[src/rtl/draw_source_arbiter_if.sv]
`default_nettype none
// ============================================================================
// draw_source_arbiter_if
//   Shared per-source pixel write bus between the draw manager and the sources.
//   Revision: 1.0
// ============================================================================
interface draw_source_arbiter_if #(
    parameter int SOURCE_SEL_ADDRW  = 3,
    parameter int COLOR_DEPTH       = 9,
    parameter int DRAW_WIDTH_ADDRW  = 8,
    parameter int DRAW_HEIGHT_ADDRW = 7
);
    logic [SOURCE_SEL_ADDRW-1:0]  write_source_sel;
    logic                         write_awaited;
    logic                         write_active;
    logic [COLOR_DEPTH-1:0]       write_color_data;
    logic                         write_transparent;
    logic [DRAW_WIDTH_ADDRW-1:0]  write_x_addr;
    logic [DRAW_HEIGHT_ADDRW-1:0] write_y_addr;

    // Arbiter side
    modport master (
        output write_source_sel,
        output write_awaited,
        input  write_active,
        input  write_color_data,
        input  write_transparent,
        input  write_x_addr,
        input  write_y_addr
    );

    // Draw-source side
    modport slave (
        input  write_source_sel,
        input  write_awaited,
        output write_active,
        output write_color_data,
        output write_transparent,
        output write_x_addr,
        output write_y_addr
    );
endinterface
`default_nettype wire

[src/rtl/draw_source_arbiter.sv]
`default_nettype none
// ============================================================================
// draw_source_arbiter
//   Per-frame optional framebuffer clear, then round-robin grant of each draw
//   source; opaque pixels become linear framebuffer writes.
//   Optional: `define DRAW_ARB_BOUNDS_CHECK_EN drops off-screen pixels and adds
//   the bounds_drop output.
//   Revision: 1.0
// ============================================================================
module draw_source_arbiter #(
    parameter int NUM_SOURCES      = 4,
    parameter int SOURCE_SEL_ADDRW = 3,
    parameter int DRAW_WIDTH       = 160,
    parameter int DRAW_HEIGHT      = 120,
    parameter int COLOR_DEPTH      = 9,
    parameter int WAIT_TIMEOUT     = 4096,
    localparam int DRAW_WIDTH_ADDRW  = $clog2(DRAW_WIDTH),
    localparam int DRAW_HEIGHT_ADDRW = $clog2(DRAW_HEIGHT),
    localparam int FB_ADDRW          = $clog2(DRAW_WIDTH * DRAW_HEIGHT)
) (
    input  wire logic                   clk,
    input  wire logic                   resetN,
    input  wire logic                   frame_start,
    input  wire logic                   clear_en,
    input  wire logic [COLOR_DEPTH-1:0] bg_color,
    draw_source_arbiter_if.master       wr_bus,
    output logic                        fb_we,
    output logic [FB_ADDRW-1:0]         fb_addr,
    output logic [COLOR_DEPTH-1:0]      fb_data,
    output logic                        busy,
    output logic                        frame_done,
    output logic [7:0]                  timeout_count,
    output logic                        frame_overrun
`ifdef DRAW_ARB_BOUNDS_CHECK_EN
    ,
    output logic                        bounds_drop
`endif
);

    localparam int WAIT_CNT_W = (WAIT_TIMEOUT > 1) ? $clog2(WAIT_TIMEOUT) : 1;

    localparam logic [SOURCE_SEL_ADDRW-1:0] c_NO_SOURCE  = '1;
    localparam logic [SOURCE_SEL_ADDRW-1:0] c_LAST_SRC   = SOURCE_SEL_ADDRW'(NUM_SOURCES - 1);
    localparam logic [WAIT_CNT_W-1:0]       c_WAIT_LAST  = WAIT_CNT_W'(WAIT_TIMEOUT - 1);
    localparam logic [FB_ADDRW-1:0]         c_FB_LAST    = FB_ADDRW'(DRAW_WIDTH * DRAW_HEIGHT - 1);
    localparam logic [FB_ADDRW-1:0]         c_DRAW_WIDTH = FB_ADDRW'(DRAW_WIDTH);

    typedef enum logic [2:0] {
        S_IDLE        = 3'd0,
        S_CLEAR       = 3'd1,
        S_SELECT      = 3'd2,
        S_WAIT_ACTIVE = 3'd3,
        S_DRAIN       = 3'd4,
        S_DONE        = 3'd5
    } state_t;

    state_t                         r_state;
    logic [SOURCE_SEL_ADDRW-1:0]    r_index;
    logic [SOURCE_SEL_ADDRW-1:0]    r_sel;
    logic                           r_awaited;
    logic [WAIT_CNT_W-1:0]          r_wait_cnt;
    logic                           r_fb_we;
    logic [FB_ADDRW-1:0]            r_fb_addr;
    logic [COLOR_DEPTH-1:0]         r_fb_data;
    logic                           r_busy;
    logic                           r_frame_done;
    logic [7:0]                     r_timeout_count;
    logic                           r_overrun;

    logic                           w_sampling;
    logic                           w_accept;
    logic                           w_pix_we;
    logic [FB_ADDRW-1:0]            w_pix_addr;
    logic                           w_more_src;
    logic [SOURCE_SEL_ADDRW-1:0]    w_next_index;

    // Bus inputs are only looked at while a source is actually granted, so the
    // floating bus of unselected cycles never reaches the write pipeline.
    assign w_sampling   = (r_state == S_WAIT_ACTIVE) || (r_state == S_DRAIN);
    assign w_accept     = w_sampling && wr_bus.write_active;
    assign w_pix_addr   = FB_ADDRW'(wr_bus.write_y_addr) * c_DRAW_WIDTH
                        + FB_ADDRW'(wr_bus.write_x_addr);
    assign w_more_src   = (r_index < c_LAST_SRC);
    assign w_next_index = r_index + 1'b1;

`ifdef DRAW_ARB_BOUNDS_CHECK_EN
    logic w_oob;
    logic r_bounds_drop;

    assign w_oob    = (32'(wr_bus.write_x_addr) >= 32'(DRAW_WIDTH))
                   || (32'(wr_bus.write_y_addr) >= 32'(DRAW_HEIGHT));
    assign w_pix_we = !wr_bus.write_transparent && !w_oob;

    always_ff @(posedge clk or negedge resetN) begin
        if (!resetN) begin
            r_bounds_drop <= 1'b0;
        end else begin
            r_bounds_drop <= w_accept && w_oob && !wr_bus.write_transparent;
        end
    end

    assign bounds_drop = r_bounds_drop;
`else
    assign w_pix_we = !wr_bus.write_transparent;
`endif

    always_ff @(posedge clk or negedge resetN) begin
        if (!resetN) begin
            r_state         <= S_IDLE;
            r_index         <= '0;
            r_sel           <= c_NO_SOURCE;
            r_awaited       <= 1'b0;
            r_wait_cnt      <= '0;
            r_fb_we         <= 1'b0;
            r_fb_addr       <= '0;
            r_fb_data       <= '0;
            r_busy          <= 1'b0;
            r_frame_done    <= 1'b0;
            r_timeout_count <= '0;
            r_overrun       <= 1'b0;
        end else begin
            r_fb_we      <= 1'b0;
            r_frame_done <= 1'b0;

            // Accept pipeline runs independently of the state update so the
            // last pixel of a source can still land in the next SELECT cycle.
            if (w_accept) begin
                r_fb_we   <= w_pix_we;
                r_fb_addr <= w_pix_addr;
                r_fb_data <= wr_bus.write_color_data;
            end

            if (frame_start && (r_state != S_IDLE)) begin
                r_overrun <= 1'b1;
            end

            case (r_state)
                S_IDLE: begin
                    r_sel     <= c_NO_SOURCE;
                    r_awaited <= 1'b0;
                    if (frame_start) begin
                        r_index <= '0;
                        r_busy  <= 1'b1;
                        if (clear_en) begin
                            r_state   <= S_CLEAR;
                            r_fb_we   <= 1'b1;
                            r_fb_addr <= '0;
                            r_fb_data <= bg_color;
                        end else begin
                            r_state <= S_SELECT;
                            r_sel   <= '0;
                        end
                    end
                end

                // r_fb_data holds the latched background colour for the sweep.
                S_CLEAR: begin
                    if (r_fb_addr == c_FB_LAST) begin
                        r_state <= S_SELECT;
                        r_sel   <= r_index;
                    end else begin
                        r_fb_we   <= 1'b1;
                        r_fb_addr <= r_fb_addr + 1'b1;
                    end
                end

                S_SELECT: begin
                    r_state    <= S_WAIT_ACTIVE;
                    r_awaited  <= 1'b1;
                    r_wait_cnt <= '0;
                end

                S_WAIT_ACTIVE: begin
                    if (wr_bus.write_active) begin
                        r_state   <= S_DRAIN;
                        r_awaited <= 1'b0;
                    end else if (r_wait_cnt == c_WAIT_LAST) begin
                        r_awaited <= 1'b0;
                        if (r_timeout_count != 8'hFF) begin
                            r_timeout_count <= r_timeout_count + 1'b1;
                        end
                        if (w_more_src) begin
                            r_index <= w_next_index;
                            r_sel   <= w_next_index;
                            r_state <= S_SELECT;
                        end else begin
                            r_sel        <= c_NO_SOURCE;
                            r_frame_done <= 1'b1;
                            r_state      <= S_DONE;
                        end
                    end else begin
                        r_wait_cnt <= r_wait_cnt + 1'b1;
                    end
                end

                S_DRAIN: begin
                    if (!wr_bus.write_active) begin
                        if (w_more_src) begin
                            r_index <= w_next_index;
                            r_sel   <= w_next_index;
                            r_state <= S_SELECT;
                        end else begin
                            r_sel        <= c_NO_SOURCE;
                            r_frame_done <= 1'b1;
                            r_state      <= S_DONE;
                        end
                    end
                end

                S_DONE: begin
                    r_state <= S_IDLE;
                    r_busy  <= 1'b0;
                    r_sel   <= c_NO_SOURCE;
                end

                default: begin
                    r_state   <= S_IDLE;
                    r_busy    <= 1'b0;
                    r_sel     <= c_NO_SOURCE;
                    r_awaited <= 1'b0;
                end
            endcase
        end
    end

    assign wr_bus.write_source_sel = r_sel;
    assign wr_bus.write_awaited    = r_awaited;
    assign fb_we                   = r_fb_we;
    assign fb_addr                 = r_fb_addr;
    assign fb_data                 = r_fb_data;
    assign busy                    = r_busy;
    assign frame_done              = r_frame_done;
    assign timeout_count           = r_timeout_count;
    assign frame_overrun           = r_overrun;

endmodule
`default_nettype wire
[src/flat_wrapper.sv]
// flat-port wrapper written by rule: the top's interface ports become plain ports
module draw_source_arbiter_flat 
#(
    parameter int NUM_SOURCES      = 4,
    parameter int SOURCE_SEL_ADDRW = 3,
    parameter int DRAW_WIDTH       = 160,
    parameter int DRAW_HEIGHT      = 120,
    parameter int COLOR_DEPTH      = 9,
    parameter int WAIT_TIMEOUT     = 4096,
    localparam int DRAW_WIDTH_ADDRW  = $clog2(DRAW_WIDTH),
    localparam int DRAW_HEIGHT_ADDRW = $clog2(DRAW_HEIGHT),
    localparam int FB_ADDRW          = $clog2(DRAW_WIDTH * DRAW_HEIGHT)
)
  (clk, resetN, frame_start, clear_en, bg_color, fb_we, fb_addr, fb_data, busy, frame_done, timeout_count, frame_overrun, wr_bus_write_source_sel, wr_bus_write_awaited, wr_bus_write_active, wr_bus_write_color_data, wr_bus_write_transparent, wr_bus_write_x_addr, wr_bus_write_y_addr);
  draw_source_arbiter_if #(.SOURCE_SEL_ADDRW(SOURCE_SEL_ADDRW), .COLOR_DEPTH(COLOR_DEPTH)) wr_bus_i ();
  input  wire logic clk;
  input  wire logic resetN;
  input  wire logic frame_start;
  input  wire logic clear_en;
  input  wire logic [COLOR_DEPTH-1:0] bg_color;
  output logic fb_we;
  output logic [FB_ADDRW-1:0] fb_addr;
  output logic [COLOR_DEPTH-1:0] fb_data;
  output logic busy;
  output logic frame_done;
  output logic [7:0] timeout_count;
  output logic frame_overrun;
  output wire logic [$bits(wr_bus_i.write_source_sel)-1:0] wr_bus_write_source_sel;
  output wire logic [$bits(wr_bus_i.write_awaited)-1:0] wr_bus_write_awaited;
  input wire logic [$bits(wr_bus_i.write_active)-1:0] wr_bus_write_active;
  input wire logic [$bits(wr_bus_i.write_color_data)-1:0] wr_bus_write_color_data;
  input wire logic [$bits(wr_bus_i.write_transparent)-1:0] wr_bus_write_transparent;
  input wire logic [$bits(wr_bus_i.write_x_addr)-1:0] wr_bus_write_x_addr;
  input wire logic [$bits(wr_bus_i.write_y_addr)-1:0] wr_bus_write_y_addr;
  assign wr_bus_write_source_sel = wr_bus_i.write_source_sel;
  assign wr_bus_write_awaited = wr_bus_i.write_awaited;
  assign wr_bus_i.write_active = wr_bus_write_active;
  assign wr_bus_i.write_color_data = wr_bus_write_color_data;
  assign wr_bus_i.write_transparent = wr_bus_write_transparent;
  assign wr_bus_i.write_x_addr = wr_bus_write_x_addr;
  assign wr_bus_i.write_y_addr = wr_bus_write_y_addr;
  draw_source_arbiter #(.NUM_SOURCES(NUM_SOURCES), .SOURCE_SEL_ADDRW(SOURCE_SEL_ADDRW), .DRAW_WIDTH(DRAW_WIDTH), .DRAW_HEIGHT(DRAW_HEIGHT), .COLOR_DEPTH(COLOR_DEPTH), .WAIT_TIMEOUT(WAIT_TIMEOUT)) u_core (.clk(clk), .resetN(resetN), .frame_start(frame_start), .clear_en(clear_en), .bg_color(bg_color), .wr_bus(wr_bus_i), .fb_we(fb_we), .fb_addr(fb_addr), .fb_data(fb_data), .busy(busy), .frame_done(frame_done), .timeout_count(timeout_count), .frame_overrun(frame_overrun));
endmodule
[config.mk]
export PLATFORM = asap7
export DESIGN_NAME = draw_source_arbiter_flat
export DESIGN_NICKNAME = d
export VERILOG_FILES = /design/src/rtl/draw_source_arbiter_if.sv /design/src/rtl/draw_source_arbiter.sv /design/src/flat_wrapper.sv
export SDC_FILE = /design/constraint.sdc
export NUM_CORES = 1
export LEC_CHECK = 0
export ABC_AREA = 1
export BUFFER_PORTS_ARGS = -buffer_cell BUFx2_ASAP7_75t_R
export CAP_MARGIN = 40
export CORE_MARGIN = 1
export CORE_UTILIZATION = 40
export CORNER = TC
export DETAILED_ROUTE_END_ITERATION = 8
export GPL_ROUTABILITY_DRIVEN = 1
export HOLD_SLACK_MARGIN = 6.0
export PLACE_DENSITY_LB_ADDON = 0.1
export SLEW_MARGIN = 5
export SYNTH_ARGS = -nofsm -noshare
export SYNTH_HDL_FRONTEND = slang
export SYNTH_SLANG_ARGS = --single-unit
[constraint.sdc]
# times in ps, capacitances in fF
create_clock -name clk -period 390 [get_ports clk]
set_clock_uncertainty 5 [all_clocks]
set_input_delay 0 -clock clk [delete_from_list [all_inputs] [get_ports clk]]
set_output_delay 0 -clock clk [all_outputs]
set_load 2 [all_outputs]
[asap7_excerpts/config.mk]
# Excerpt of asap7/config.mk
# The design's config.mk overrides what is set with ?=.
export DONT_USE_CELLS          = *x1p*_ASAP7* *xp*_ASAP7*
export DONT_USE_CELLS          += SDF* ICG*
export MIN_ROUTING_LAYER       ?= M2
export MIN_CLK_ROUTING_LAYER   ?= M4
export MAX_ROUTING_LAYER       ?= M7
[asap7_excerpts/tech.lef]
# Excerpt of asap7/lef/asap7_tech_1x_201209.lef
LAYER M1
  TYPE ROUTING ;
  DIRECTION VERTICAL ;
  PITCH 0.036 ;
  WIDTH 0.018 ;
END M1
LAYER M2
  TYPE ROUTING ;
  DIRECTION HORIZONTAL ;
  WIDTH 0.018 ;
  PITCH 0.045 0.036 ;
END M2
LAYER M3
  TYPE ROUTING ;
  DIRECTION VERTICAL ;
  PITCH 0.036 ;
  WIDTH 0.018 ;
END M3
LAYER M4
  TYPE ROUTING ;
  DIRECTION HORIZONTAL ;
  PITCH 0.048 ;
  WIDTH 0.024 ;
END M4
LAYER M5
  TYPE ROUTING ;
  DIRECTION VERTICAL ;
  PITCH 0.048 ;
  WIDTH 0.024 ;
END M5
LAYER M6
  TYPE ROUTING ;
  DIRECTION HORIZONTAL ;
  PITCH 0.064 ;
  WIDTH 0.032 ;
END M6
LAYER M7
  TYPE ROUTING ;
  DIRECTION VERTICAL ;
  PITCH 0.064 ;
  WIDTH 0.032 ;
  TYPE ROUTING ;
  DIRECTION VERTICAL ;
END M7
# Excerpt of asap7/lef/asap7sc7p5t_28_R_1x_220121a.lef
SITE asap7sc7p5t
  CLASS CORE ;
  SIZE 0.054 BY 0.270 ;
END asap7sc7p5t
[asap7_excerpts/setRC.tcl]
# Excerpt of asap7/setRC.tcl
# kohm/um and fF/um, for estimates until the routed wires are extracted.
set_layer_rc -layer M2 -resistance 4.62311E-02 -capacitance 1.84542E-01
set_layer_rc -layer M3 -resistance 3.63251E-02 -capacitance 1.53955E-01
set_layer_rc -layer M4 -resistance 2.03083E-02 -capacitance 1.89434E-01
set_layer_rc -layer M5 -resistance 1.93005E-02 -capacitance 1.71593E-01
set_layer_rc -layer M6 -resistance 1.18619E-02 -capacitance 1.76146E-01
set_layer_rc -layer M7 -resistance 1.25311E-02 -capacitance 1.47030E-01
set_wire_rc -signal -resistance 3.23151E-02 -capacitance 1.73323E-01
set_wire_rc -clock -resistance 5.13971E-02 -capacitance 1.44549E-01
[asap7_excerpts/cells.lib]
/* Excerpt of the cell library that the flow read, with its values unchanged. It holds, for a
   selection of cell families, the type with the most instances after synthesis of run 1. Some cells
   of the worst setup path after synthesis of run 1 are included. Some of that path's arcs have
   their delay table, with only the index points near the path's slews and loads. Further tables are
   examples, with their first few index points only. Units and nominal conditions, the same in each
   file, are given once. Other cells, attributes and tables are omitted. */
/* asap7/lib/NLDM/asap7sc7p5t_AO_RVT_TT_nldm_211120.lib.gz */
library (asap7sc7p5t_AO_RVT_TT_nldm_211120) {
  delay_model : table_lookup;
  capacitive_load_unit (1,ff);
  leakage_power_unit : "1pW";
  time_unit : "1ps";
  voltage_unit : "1V";
  nom_temperature : 25;
  nom_voltage : 0.7;
  operating_conditions (PVT_0P7V_25C) {
    process : 1;
    temperature : 25;
    voltage : 0.7;
  }
  lu_table_template (delay_template_7x7_x1) {
    variable_1 : input_net_transition;
    variable_2 : total_output_net_capacitance;
  }
  cell (AOI21x1_ASAP7_75t_R) {
    area : 0.11664;
    pin (Y) {
      direction : output;
      function : "(!A1 * !B) + (!A2 * !B)";
      timing () {
        related_pin : "A2";
        timing_sense : negative_unate;
        timing_type : combinational;
        cell_rise (delay_template_7x7_x1) {
          index_1 ("20, 40");
          index_2 ("0.36, 0.72, 1.44");
          values ( \
            "12.4691, 14.1163, 17.1697", \
            "15.6743, 17.6764, 21.3561" \
          );
        }
      }
    }
    pin (A1) {
      direction : input;
      capacitance : 1.11252;
      rise_capacitance : 1.09883;
      fall_capacitance : 1.11252;
    }
    pin (A2) {
      direction : input;
      capacitance : 0.963289;
      rise_capacitance : 0.963289;
      fall_capacitance : 0.962465;
    }
    pin (B) {
      direction : input;
      capacitance : 1.13437;
      rise_capacitance : 1.13437;
      fall_capacitance : 1.1324;
    }
  }
}
/* asap7/lib/NLDM/asap7sc7p5t_INVBUF_RVT_TT_nldm_220122.lib.gz */
library (asap7sc7p5t_INVBUF_RVT_TT_nldm_211120) {
  cell (INVx1_ASAP7_75t_R) {
    area : 0.04374;
    leakage_power () {
      value : 51.1588;
    }
    pin (Y) {
      direction : output;
      function : "!A";
    }
    pin (A) {
      direction : input;
      capacitance : 0.619928;
      rise_capacitance : 0.619928;
      fall_capacitance : 0.619647;
    }
  }
}
/* asap7/lib/NLDM/asap7sc7p5t_OA_RVT_TT_nldm_211120.lib.gz */
library (asap7sc7p5t_OA_RVT_TT_nldm_211120) {
  cell (OAI21x1_ASAP7_75t_R) {
    area : 0.11664;
    leakage_power () {
      value : 140.085;
    }
    pin (Y) {
      direction : output;
      function : "(!A1 * !A2) + (!B)";
    }
    pin (A1) {
      direction : input;
      capacitance : 1.1124;
      rise_capacitance : 1.1124;
      fall_capacitance : 1.09705;
    }
    pin (A2) {
      direction : input;
      capacitance : 0.952497;
      rise_capacitance : 0.952497;
      fall_capacitance : 0.952422;
    }
    pin (B) {
      direction : input;
      capacitance : 1.25069;
      rise_capacitance : 1.24855;
      fall_capacitance : 1.25069;
    }
  }
}
/* asap7/lib/NLDM/asap7sc7p5t_SEQ_RVT_TT_nldm_220123.lib */
library (asap7sc7p5t_SEQ_RVT_TT_nldm_220123) {
  lu_table_template (delay_template_7x7) {
    variable_1 : input_net_transition;
    variable_2 : total_output_net_capacitance;
  }
  power_lut_template (passive_power_template_7x1) {
    variable_1 : input_transition_time;
  }
  cell (DFFASRHQNx1_ASAP7_75t_R) {
    area : 0.37908;
    leakage_power () {
      value : 288.555;
    }
    pin (QN) {
      direction : output;
      function : "IQN";
      timing () {
        related_pin : "CLK";
        timing_sense : non_unate;
        timing_type : rising_edge;
        cell_rise (delay_template_7x7) {
          index_1 ("5, 10");
          index_2 ("2.88, 5.76");
          values ( \
            "65.0016, 79.1087", \
            "66.7304, 80.8384" \
          );
        }
      }
    }
    pin (CLK) {
      direction : input;
      capacitance : 0.462899;
      rise_capacitance : 0.462899;
      fall_capacitance : 0.461096;
      internal_power () {
        when : "(!D * !RESETN * !SETN * !QN)";
        rise_power (passive_power_template_7x1) {
          index_1 ("5, 10, 20");
          values ( \
            "0.267014, 0.264108, 0.259228" \
          );
        }
      }
    }
    pin (D) {
      direction : input;
      capacitance : 0.561679;
      rise_capacitance : 0.561679;
      fall_capacitance : 0.558755;
    }
    pin (RESETN) {
      direction : input;
      capacitance : 0.73979;
      rise_capacitance : 0.73979;
      fall_capacitance : 0.737324;
    }
    pin (SETN) {
      direction : input;
      capacitance : 1.07945;
      rise_capacitance : 1.07724;
      fall_capacitance : 1.07945;
    }
    ff (IQN,IQNN) {
      clear : "!SETN";
      clocked_on : "CLK";
      next_state : "!D";
      preset : "!RESETN";
    }
  }
}
/* asap7/lib/NLDM/asap7sc7p5t_SIMPLE_RVT_TT_nldm_211120.lib.gz */
library (asap7sc7p5t_SIMPLE_RVT_TT_nldm_211120) {
  lu_table_template (delay_template_7x7_x1) {
    variable_1 : input_net_transition;
    variable_2 : total_output_net_capacitance;
  }
  cell (AND2x4_ASAP7_75t_R) {
    area : 0.1458;
    pin (Y) {
      direction : output;
      function : "(A * B)";
      timing () {
        related_pin : "B";
        timing_sense : positive_unate;
        timing_type : combinational;
        cell_fall (delay_template_7x7_x1) {
          index_1 ("40, 80");
          index_2 ("2.88, 5.76, 11.52");
          values ( \
            "29.9107, 33.0329, 38.357", \
            "38.7101, 42.114, 47.6299" \
          );
        }
      }
    }
    pin (A) {
      direction : input;
      capacitance : 1.02282;
      rise_capacitance : 1.02282;
      fall_capacitance : 1.00014;
    }
    pin (B) {
      direction : input;
      capacitance : 0.986417;
      rise_capacitance : 0.98545;
      fall_capacitance : 0.986417;
    }
  }
  cell (NOR2x1_ASAP7_75t_R) {
    area : 0.08748;
    leakage_power () {
      value : 82.0628;
    }
    pin (Y) {
      direction : output;
      function : "(!A * !B)";
    }
    pin (A) {
      direction : input;
      capacitance : 1.00136;
      rise_capacitance : 0.963743;
      fall_capacitance : 1.00136;
    }
    pin (B) {
      direction : input;
      capacitance : 1.01718;
      rise_capacitance : 1.01718;
      fall_capacitance : 1.01471;
    }
  }
  cell (NOR2x2_ASAP7_75t_R) {
    area : 0.1458;
    pin (Y) {
      direction : output;
      function : "(!A * !B)";
      timing () {
        related_pin : "A";
        timing_sense : negative_unate;
        timing_type : combinational;
        cell_fall (delay_template_7x7_x1) {
          index_1 ("40, 80, 160");
          index_2 ("2.88, 5.76, 11.52");
          values ( \
            "21.9103, 27.9938, 37.7915", \
            "29.2631, 37.7358, 50.7992", \
            "39.7277, 51.1371, 69.0059" \
          );
        }
      }
    }
    pin (A) {
      direction : input;
      capacitance : 1.93079;
      rise_capacitance : 1.86264;
      fall_capacitance : 1.93079;
    }
    pin (B) {
      direction : input;
      capacitance : 2.05083;
      rise_capacitance : 2.05083;
      fall_capacitance : 2.04352;
    }
  }
}
==> Word-level counts from Yosys, hierarchy flattened <==
Index checks and enable logic that the tools add are counted.
{ "totals": {"register_bits": 58, "input_bits": 39, "out_inout_bits": 40, "elab_cells": 104} }
{ "classes": {"n_addsub": 5, "multipliers": 1, "order_cmp": 1, "eq_ne": 15, "n_mux": 49, "bitwise": 4, "n_reduce_logical": 17} }
{ "ops": {"columns": ["cell", "count"], "rows": [
  ["15-bit two-way mux", 4],
  ["3-bit two-way mux", 18],
  ["9-bit two-way mux", 4],
  ["15-bit case mux with 2 select lines", 1],
  ["3-bit case mux with 5 select lines", 2],
  ["12-bit two-way mux", 2],
  ["12-bit case mux with 2 select lines", 1],
  ["15-bit by 1-bit adder with 15-bit output, second input constant", 1],
  ["15-bit by 8-bit adder with 15-bit output", 1],
  ["15-bit equality test, second input constant", 1],
  ["12-bit by 1-bit adder with 12-bit output, second input constant", 1],
  ["12-bit equality test, second input constant", 1],
  ["1-bit two-way mux", 11],
  ["7-bit by 3-bit multiplier with 10-bit output, second input constant", 1],
  ["2-bit inequality test, second input constant", 5],
  ["5-bit AND reduction", 2],
  ["3-bit case mux with 3 select lines", 1],
  ["8-bit by 1-bit adder with 8-bit output, second input constant", 1],
  ["8-bit inequality test, second input constant", 1],
  ["4-bit AND reduction", 2],
  ["3-bit by 2-bit equality test with 1-bit output, second input constant", 2],
  ["3-bit equality test, second input constant", 2],
  ["1-bit case mux with 2 select lines", 3],
  ["3-bit nonzero test", 2],
  ["other kinds (17)", 22]
]} }

==> Depth between registers and ports, before layout <==
Gate-level depths: netlist of run 1.
{ "depth": {"word_depth": 7, "depth_mapped": 13, "mapped_depth_nobuf": 13} }

==> Worst setup path before layout of run 1 <==
Ideal clock, no wire load.
{ "synth_timing": {"path_type": "reg2reg", "start": "reg u_core.r_wait_cnt[0]", "end": "reg u_core.r_wait_cnt[0]", "setup_time_ps": 19.1, "arrival_time_ps": 309.2, "required_time_ps": 365.9, "setup_slack_ps": 56.8, "path_stages_with_launch": 11, "n_path_buf": 1, "synth_period_minus_slack_ps": 333.2, "cell_sequence": "DFFASRHQNx1 -> NOR2x2 -> NAND3x2 -> NOR3x2 -> NAND3x2 -> NOR3x2 -> AOI21x1 -> BUFx6f -> NOR2x2 -> AND2x4 -> NOR2x2"} }
{ "synth_via": {"elab_chain_cells": 4, "elab_cells_between_ends": 7, "classes_between": "add/sub: 1; eq/ne: 2; mux: 3; reduce/logical: 1"} }
{ "synth_rtl": {"columns": ["element", "line_no", "source"], "rows": [
  ["from (decl)", "draw_source_arbiter.sv:61", "logic [WAIT_CNT_W-1:0] r_wait_cnt;"],
  ["from (signal assigned)", "draw_source_arbiter.sv:192", "r_wait_cnt <= r_wait_cnt + 1'b1;"],
  ["12-bit by 1-bit adder with 12-bit output", "draw_source_arbiter.sv:192", null],
  ["12-bit two-way mux", "draw_source_arbiter.sv:177", "end else if (r_wait_cnt == c_WAIT_LAST) begin"],
  ["12-bit two-way mux", "draw_source_arbiter.sv:174", "if (wr_bus.write_active) begin"],
  ["12-bit case mux with 2 select lines", "draw_source_arbiter.sv:137", "case (r_state)"]
]} }
Parallel ways exist; a longest one is shown, timed or not. The select of a mux whose other input is x is not followed.
A chain may end at the register's enable or synchronous reset.

==> Worst setup path in the final report of run 1 <==
Same ends and word-level chain as after synthesis.

==> Cells and area after synthesis of run 1, for the excerpt's cell types <==
{ "synth_cell_usage": {"columns": ["cell", "count", "total_area_um2"], "rows": [
  ["INVx1", 80, 3.499],
  ["DFFASRHQNx1", 58, 21.987],
  ["OAI21x1", 52, 6.065],
  ["NOR2x1", 41, 3.587],
  ["AOI21x1", 19, 2.216],
  ["NOR2x2", 5, 0.729],
  ["AND2x4", 1, 0.146],
  ["other types (27)", 223, 24.509],
  ["total", 479, 62.738]
]} }

==> Worst setup path after synthesis of run 1, arc by arc <==
Ideal clock, no wire load.
{ "synth_launch": {"path_type": "reg2reg", "launch_clk_at_ps": 0.0} }
{ "synth_path_arcs": {"columns": ["cell", "arc", "edges", "input_transition_ps", "output_load_fF", "arc_delay_ps"], "rows": [
  ["DFFASRHQNx1", "CLK->QN", "rise->rise", 0.0, 4.41, 70.7],
  ["NOR2x2", "A->Y", "rise->fall", 52.0, 4.09, 27.0],
  ["NAND3x2", "A->Y", "fall->rise", 28.4, 4.28, 24.1],
  ["NOR3x2", "A->Y", "rise->fall", 33.5, 4.73, 23.6],
  ["NAND3x2", "A->Y", "fall->rise", 29.5, 5.15, 26.5],
  ["NOR3x2", "A->Y", "rise->fall", 38.5, 5.04, 25.8],
  ["AOI21x1", "A2->Y", "fall->rise", 32.8, 1.20, 18.7],
  ["BUFx6f", "A->Y", "rise->rise", 21.5, 10.44, 26.0],
  ["NOR2x2", "B->Y", "rise->fall", 19.7, 10.60, 27.8],
  ["AND2x4", "B->Y", "fall->fall", 48.9, 2.04, 30.9],
  ["NOR2x2", "B->Y", "fall->rise", 9.7, 0.56, 8.0]
]} }
{ "synth_path_end": {"arrival_time_ps": 309.2, "required_time_ps": 365.9, "setup_slack_ps": 56.8} }

==> results.txt, run 1 <==
Pre-CTS WS - 29.3 ps
Flops & latches, synth - 58
Routed WL - 1290 microns
Reg2reg start - u_core.r_wait_cnt[0]
FMAX - 2790 MHz
Setup ws final - 31.1 ps
Power Dens Cells - 9770 nW/um^2
Sink Count - 58
Reg-to-Reg End - u_core.r_wait_cnt[0]
Endpoints failing hold - 0
Slew @ Worst Pin - 163 ps
CTS H-Tree Depth - 3
Clk root buf - BUFx4
DR vias - 4843
CTS clk-pin slew, worst paths - 19 ps
Final hold slack - 7.72 ps
WL/cell - 1.61 microns
Routed Antenna Nets - 0
Unrepaired setup endpoints after global routing - false
Warnings, synthesis - 1
Most frequent cells in the layout - BUFx2, INVx1, DFFASRHQNx1, TIEHIx1, OAI21x1
Die H - 14.5 microns
Initial cell density of the core - 40.5%
Most common cell after layout, fill and taps aside - BUFx2
Postcts setup bufs - 0
Final min period - 359 ps
CP Max Fanout - 10
# rows - 46
Max layer used - M5
CP Data Required Time - 431 ps
Placed Cells incl. Taps - 701
First-pass GRT wire length - 2100 microns
Total grt overflow - 0
CTS tree - done
Max_slew headroom - 49.1%
Max-slew violations - 0
Outcome - finished, final reports clean
Setup TNS - 0 ps
DRT iter0 DRCs - 75
Die X - 14.5 microns
Layout cell share with drive strength beyond 1 - 39.3%
Ys async rst share - 100%
Clk buf depth - 2
Main synth FF type - DFFASRHQNx1
# hold bufs at CTS - 80
RePlAce Congestion - 0.529
CP arrival - 400 ps
Cells after Synth - 479
Source-to-sink clock delay at the later pin of the worst-skew pair - 62 ps
CP endpoint - u_core.r_wait_cnt[0]
Mean post-synth cell area - 0.131 sq um
Via density - 6.05
# setup viols final - 0
Worst hold path class - in -> reg
Netlist cell types - 34
CTS resizes - 0
NumNets Final - 746
CTS buffer count - 9
CP startpoint - u_core.r_wait_cnt[0]
Kind of critical path - reg -> reg
Crit. End Element - flip-flop
Post-Syn Area - 62.7 sq um
N_diodes - 0
Register area share after synthesis - 35.0%
Leak - 61.2 nW
Die area - 211 sq um
WL M3 - 664 microns
Tot Pwr - 793 uW
Largest net degree at the start of global routing - 37
Residual DRC count - 0
Peak VDD IR - 2.52 mV
Post-Layout Cell Count - 800
M2 WL - 475 microns
Worst setup SP type - flip-flop
Layout fillers - 878
Fin crit share - 92.0%
R2R Setup Slk - 31 ps
First-pass DRT Iterations - 4
Core Region - 155 sq um
Hold Crit Depth - 5
R2R cell count - 9
Vias in the first global route - 4667
Area delta synth->final - 29.4%
Max Cap Violations - 0
WL M4 - 84 microns
Detailed Place HPWL - 936 microns
Port Buffers - 78
Total GRT Usage - 7.71%
Top-Level Pins - 79
==> critical path, cell delays in order, from the launching register on <==
cell         delay [ps]
DFFASRHQNx1          79
NOR2x2               29
NAND3x2              25
NOR3x2               24
NAND3x2              31
NOR3x2               27
AOI21x1              37
NOR2x2               42
AND2x4               33
NOR2x2                9
==> state kept, by name (all words and copies together), names as in the netlist, 3 cells and up <==
name                            cells
u_core.fb_addr                     15
u_core.fb_data                      9
u_core.r_index                      3
u_core.r_state                      3
u_core.r_wait_cnt                  12
u_core.timeout_count                8
u_core.wr_bus.write_source_sel      3
==> cell families after synthesis <==
kind of cell | share of synthesized area, %
AND/OR/NAND/NOR | 24.2
AO/OA/AOI/OAI | 23.3
buffers and inverters | 8.20
flip-flops | 35.0
XOR/XNOR | 8.18
adder cells (fa/ha/maj) | 0.976
other | 0.0697
==> metal layers <==
metal	track usage, %	vias to the layer above
M1	-	1933
M2	15.7	2621
M3	16.6	219
M4	2.03	70
M5	3.05	0
M6	0	0
M7	0	-
==> stage by stage <==
step / util (%) / instance area, sq um
floorplan: - / 65.2
global placement: 47.3 / 73.2
detailed placement: 47.3 / 73.2
CTS: 52.2 / 80.9
global route: 52.4 / 81.2
finish: 52.4 / 81.2
==> report_power, final <==
group,switching [mW],internal (mW)
combinational,0.178,0.186
clock,0.0639,0.0809
sequential,0.0522,0.232
total,0.294,0.499
==> worst min-delay path by stage <==
stage                        startpoint                                 to  slack [ps]
3_3_place_gp   wr_bus_write_transparent                       u_core.fb_we           8
2_1_floorplan                    resetN  u_core.wr_bus.write_source_sel[0]         -32
5_1_grt                     bg_color[0]                  u_core.fb_data[0]           6
4_1_cts                     bg_color[3]                  u_core.fb_data[3]           6
6_report                       clear_en                  u_core.r_state[0]           8
3_5_place_dp   wr_bus_write_transparent                       u_core.fb_we           8
==> cell usage after synthesis, types with 6 or more instances <==
cell         number  area share, %
OAI21x1          52            9.7
AO21x1           27            3.8
AOI21x1          19            3.5
OR3x1             9            1.3
OA21x2           14            2.3
INVx2             6           0.56
AND3x1           27            3.8
INVx1            80            5.6
AO221x1           9            2.1
BUFx2            10            1.2
NAND2x1          31            4.3
AND2x2           23            3.2
AO22x1            6            1.3
NOR2x1           41            5.7
XOR2x2           23            5.9
XNOR2x2           9            2.3
DFFASRHQNx1      58             35
==> final cells by class <==
| cell class | instances | area, sq um | area share (%) |
|---|---|---|---|
| clock buffers | 14 | 1.72 | 2.12 |
| clock inverters | 1 | 0.0729 | 0.0898 |
| inverters | 87 | 3.92 | 4.83 |
| multi-input cells | 318 | 35.6 | 43.8 |
| flip-flops and latches | 58 | 22.0 | 27.1 |
| well taps | 92 | 2.68 | 3.31 |
| tie cells | 58 | 2.54 | 3.13 |
| repair buffers | 172 | 12.7 | 15.6 |
(Power assumes the default switching activity.)
==> run 2, diff against run 1 <==
--- a/config.mk
+++ b/config.mk
@@ -8,6 +8,8 @@
 export ABC_AREA = 1
 export BUFFER_PORTS_ARGS = -buffer_cell BUFx2_ASAP7_75t_R
 export CAP_MARGIN = 40
+export CELL_PAD_IN_SITES_DETAIL_PLACEMENT = 1
+export CELL_PAD_IN_SITES_GLOBAL_PLACEMENT = 1
 export CORE_MARGIN = 1
 export CORE_UTILIZATION = 40
 export CORNER = TC
==> results.txt, run 2 (same netlist as run 1, synthesis figures left out) <==
Initial cell density of the core - 40.5%
Gate power share - 46.7%
Sequential Area - 22.0 sq um
WL M4 - 121 microns
NumNets Final - 748
Kind of critical path - reg -> reg
Hold Crit Depth - 5
Hold path startpoint - wr_bus_write_x_addr[6]
WL M3 - 768 microns
CTS buffer count - 9
CP Data Required Time - 428 ps
CTS tree - done
R2R Setup Slk - 29 ps
Worst hold path class - in -> reg
# rows - 46
CP arrival - 399 ps
Layout cell share with drive strength beyond 1 - 39.4%
Fin crit share - 92.6%
Layout fillers - 1165
First-pass GRT wire length - 2430 microns
Leak - 61.2 nW
R2R cell count - 8
Port Buffers - 78
Internal - 496 uW
Routed WL - 1490 microns
Core Region - 155 sq um
Final min period - 361 ps
Unrepaired setup endpoints after global routing - false
Net Sw Power - 304 uW
Worst setup SP type - flip-flop
Postcts setup bufs - 0
First-pass DRT Iterations - 4
CP Max Fanout - 13
DR vias - 5027
CTS resizes - 0
Top-Level Pins - 79
Most common cell after layout, fill and taps aside - BUFx2
Detailed Place HPWL - 1040 microns
Crit. End Element - flip-flop
Hold endpoint - u_core.fb_addr[6]
Die area - 211 sq um
Critical path, cell by cell - NOR2x1 -> AND4x2 -> NAND3x2 -> AND2x2 -> NOR2x1 -> AND2x2 -> INVx1 -> OAI21x1
CTS clk-pin slew, worst paths - 22 ps
Outcome - finished, final reports clean
Worst stage delay on the critical path - 77 ps
Vias in the first global route - 5072
Via density - 6.27
Most frequent cells in the layout - BUFx2, INVx1, DFFASRHQNx1, TIEHIx1, OAI21x1
DP Area - 73.2 sq um
Die H - 14.5 microns
Sw Ratio - 38.0%
Clk root buf - BUFx4
Total grt overflow - 0
Clk buf depth - 2
Residual DRC count - 0
Routed Antenna Nets - 0
# hold bufs at CTS - 82
Setup ws final - 28.7 ps
Area delta synth->final - 29.5%
Total GRT Usage - 9.05%
Max-slew violations - 0
M2 WL - 529 microns
DRT iter0 DRCs - 89
Setup TNS - 0 ps
Die X - 14.5 microns
Multi-input gate area - 35.6 sq um
FMAX - 2770 MHz
Largest register FFs - 15
RePlAce Congestion - 0.548
Slew @ Worst Pin - 186 ps
WL/cell - 1.86 microns
Max_slew headroom - 41.7%
Max Cap Violations - 0
Reg-to-Reg End - u_core.fb_addr[9]
Power Dens Cells - 9850 nW/um^2
Reg2reg start - u_core.fb_addr[0]
Fraction of power consumed by sequential logic - 35.8%
CP max stage cell - DFFASRHQNx1
Source-to-sink clock delay at the later pin of the worst-skew pair - 63 ps
Design Area, Final - 81.2 sq um
Pre-CTS WS - 30.5 ps
CTS H-Tree Depth - 3
Sink Count - 58
Endpoints failing hold - 0
Peak VDD IR - 2.59 mV
Largest net degree at the start of global routing - 39
N_diodes - 0
# setup viols final - 0
Clock power share - 17.5%
==> run 2: area by class of cell <==
type	count	area share, %
clock buffer	14	1.99
tap	92	3.30
timing repair buffer	174	15.8
sequential	58	27.1
multi-input combinational	318	43.8
tie	58	3.12
inverter	87	4.83
clock inverter	1	0.108
==> run 2: worst max-delay path: cells and delay by family, from the launching register on <==
family / cells / cell delay (ps)
buffers and inverters: 1 / 28
AND/OR/NAND/NOR: 6 / 209
AO/OA/AOI/OAI: 1 / 17
flip-flops: 1 / 77
==> run 2: through the flow <==
stage               util [%]  hold slack (ps)  power [mW]  std cells
floorplan                  -            -31.7       0.545        536
global placement        47.3             9.03       0.626        701
detailed placement      47.3             8.37       0.631        701
CTS                     52.2             6.01       0.798        798
global route            52.4             8.32       0.834        802
finish                  52.4             9.70       0.800        802
==> run 2: how the worst max path moves through the flow <==
stage,start,to,slack [ps],cells after the start
6_report,u_core.fb_addr[0],u_core.fb_addr[9],29,8
5_1_grt,u_core.fb_addr[0],u_core.fb_addr[9],14,8
4_1_cts,u_core.fb_addr[0],u_core.fb_addr[9],33,8
3_5_place_dp,u_core.fb_addr[0],u_core.fb_addr[9],31,8
3_3_place_gp,u_core.fb_addr[0],u_core.fb_addr[5],30,8
2_1_floorplan,u_core.r_wait_cnt[0],u_core.r_wait_cnt[0],57,10
==> run 2: per-layer routing <==
metal / global-route usage, % / up-vias / share of wire, %
M7: 0 / - / 0
M6: 0 / 0 / 0
M5: 3.43 / 0 / 4.8
M4: 2.82 / 67 / 8.1
M3: 19.3 / 249 / 51
M2: 18.4 / 2773 / 35
M1: - / 1938 / -
==> run 2: power groups by stage <==
stage                     logic, mW  registers (mW)  clock network, mW
after floorplan               0.268           0.277                  0
after global placement        0.337           0.289                  0
after detailed placement      0.340           0.290                  0
after CTS                     0.371           0.286              0.141
after global routing          0.395           0.291              0.148
final                         0.374           0.287              0.140
==> run 3, diff against run 2 <==
--- a/config.mk
+++ b/config.mk
@@ -5,7 +5,6 @@
 export SDC_FILE = /design/constraint.sdc
 export NUM_CORES = 1
 export LEC_CHECK = 0
-export ABC_AREA = 1
 export BUFFER_PORTS_ARGS = -buffer_cell BUFx2_ASAP7_75t_R
 export CAP_MARGIN = 40
 export CELL_PAD_IN_SITES_DETAIL_PLACEMENT = 1
==> results.txt, run 3 <==
RePlAce Congestion - 0.539
Setup ws final - 13.4 ps
Postcts setup bufs - 0
Sink Count - 58
Setup TNS - 0 ps
Share of the synthesized area in the top cell type - 37.9%
Register area share after synthesis - 37.9%
Unrepaired setup endpoints after global routing - false
N_diodes - 0
Via density - 6.53
Detailed Place HPWL - 995 microns
CP Max Fanout - 10
Slew @ Worst Pin - 166 ps
Top-Level Pins - 79
Most common cell after layout, fill and taps aside - BUFx2
Largest net degree at the start of global routing - 38
Initial cell density of the core - 40.7%
Ys async rst share - 100%
WL M4 - 98 microns
Final min period - 377 ps
Die H - 14.0 microns
Residual DRC count - 0
Die X - 14.0 microns
Outcome - finished, final reports clean
DRT iter0 DRCs - 85
Netlist cell types - 35
Area contributors post-synth - DFFASRHQNx1, AO21x1, INVx1
CP Data Required Time - 433 ps
Port Buffers - 78
Leak - 68.5 nW
Max-slew violations - 0
Post-Syn Area - 58.0 sq um
DR vias - 5005
Routed Antenna Nets - 0
CTS H-Tree Depth - 3
Main synth FF type - DFFASRHQNx1
Max_slew headroom - 48.2%
Max Cap Violations - 0
Design Area, Final - 77.2 sq um
CTS clk-pin slew, worst paths - 19 ps
Flops & latches, synth - 58
Hold endpoint - u_core.fb_addr[2]
Top-count cell post-synth - INVx1
Largest register FFs - 15
Worst hold path class - in -> reg
Area delta synth->final - 33.0%
Fin crit share - 96.6%
CP startpoint - u_core.fb_addr[2]
Vias in the first global route - 4958
DP Area - 68.8 sq um
Endpoints failing hold - 0
# rows - 44
Clk buf depth - 2
Source-to-sink clock delay at the later pin of the worst-skew pair - 62 ps
Clk root buf - BUFx4
First-pass GRT wire length - 2390 microns
Most frequent cells in the layout - BUFx2, INVx1, DFFASRHQNx1, TIEHIx1, AO21x1
First-pass DRT Iterations - 4
FMAX - 2660 MHz
Hold Crit Depth - 5
Tot Pwr - 342 uW
Power Dens Cells - 4430 nW/um^2
WL/cell - 1.92 microns
CP arrival - 419 ps
Yosys top cell by area - DFFASRHQNx1
CTS buffer count - 9
Kind of critical path - reg -> reg
Peak VDD IR - 1.39 mV
Die area - 197 sq um
Mean post-synth cell area - 0.132 sq um
Reg2reg start - u_core.fb_addr[2]
M2 WL - 538 microns
R2R Setup Slk - 13 ps
CTS tree - done
Warnings, synthesis - 1
WL M3 - 781 microns
Routed WL - 1470 microns
Reg-to-Reg End - u_core.fb_addr[2]
Final hold slack - 9.92 ps
Cells after Synth - 441
Synth top cells by count - INVx1, DFFASRHQNx1, AO21x1
Total GRT Usage - 9.44%
Worst setup SP type - flip-flop
NumNets Final - 716
Crit. End Element - flip-flop
Layout cell share with drive strength beyond 1 - 41.7%
Core Region - 142 sq um
Pre-CTS WS - 22.8 ps
Hold path startpoint - wr_bus_write_x_addr[2]
Total grt overflow - 0
R2R cell count - 7
# setup viols final - 0
==> run 3: cell count changes after synthesis, moves of 15 or more <==
cell / change
INVx1: -15
NOR2x1: -23
AO21x1: +26
OAI21x1: -36
OR3x1: +15
XOR2x2: -19
==> run 3: worst max-delay path by stage <==
| stage | endpoint | slack [ps] | depth (start not counted) |
|---|---|---|---|
| 6_report | u_core.fb_addr[2] | 13 | 7 |
| 5_1_grt | u_core.fb_addr[2] | 4 | 7 |
| 4_1_cts | u_core.fb_addr[2] | 14 | 7 |
| 3_5_place_dp | u_core.fb_addr[14] | 23 | 7 |
| 3_3_place_gp | u_core.fb_addr[14] | 25 | 7 |
| 2_1_floorplan | u_core.timeout_count[4] | 26 | 7 |
==> run 3: layout make-up <==
cell class	count	area, sq um
tie cells	58	2.54
well taps	88	2.57
inverters	65	2.84
clock buffers	14	1.72
flip-flops and latches	58	22.0
repair buffers	187	13.9
multi-input cells	295	31.5
clock inverters	1	0.0729
fillers	1092	65.3
==> run 3: critical path: stages (launching register included) <==
cell and delay, ps:
DFFASRHQNx1 73, OR5x1 69, OR4x1 49, OAI21x1 29, AND3x1 62, OA21x2 37
AO221x1 19, BUFx2 18
==> run 3: logic make-up (layout without fill, tap and decap cells) <==
family / Yosys count / in the layout / share of synthesized area (%)
fa+ha+maj: 5 / 5 / 1.51
compound gates: 147 / 147 / 28.1
buf+inv: 87 / 267 / 7.67
xor+xnor: 19 / 19 / 5.30
other cells: 1 / 58 / 0.0754
flops: 58 / 58 / 37.9
simple gates: 124 / 124 / 19.4
==> run 3: power breakdown <==
part | leakage, nW | internal, mW | total, mW | switching (mW)
Combinational | 56.0 | 0.0332 | 0.0676 | 0.0344
Sequential | 10.2 | 0.128 | 0.130 | 0.00199
Clock | 2.24 | 0.0809 | 0.144 | 0.0627
Total | 68.5 | 0.242 | 0.342 | 0.0991
==> run 3: metrics by stage <==
step	utilization, %	std cells
2_1_floorplan	-	498
3_3_place_gp	48.3	661
3_5_place_dp	48.3	661
4_1_cts	54.2	766
5_1_grt	54.2	766
6_report	54.2	766
==> run 3: repair_timing <==
action | CTS | global route
hold buffers | 90 | 0
gates resized for setup | 0 | 0
setup endpoints to repair | 0 | 0
endpoints found under the hold margin | 66 | 0
==> run 3: layer usage <==
| metal | global-route usage (%) | vias up | share of wire [%] |
|---|---|---|---|
| M6 | 0 | 0 | 0 |
| M2 | 20.0 | 2778 | 37 |
| M3 | 20.6 | 251 | 53 |
| M7 | 0 | - | 0 |
| M4 | 2.25 | 58 | 6.7 |
| M1 | - | 1918 | - |
| M5 | 2.87 | 0 | 3.4 |
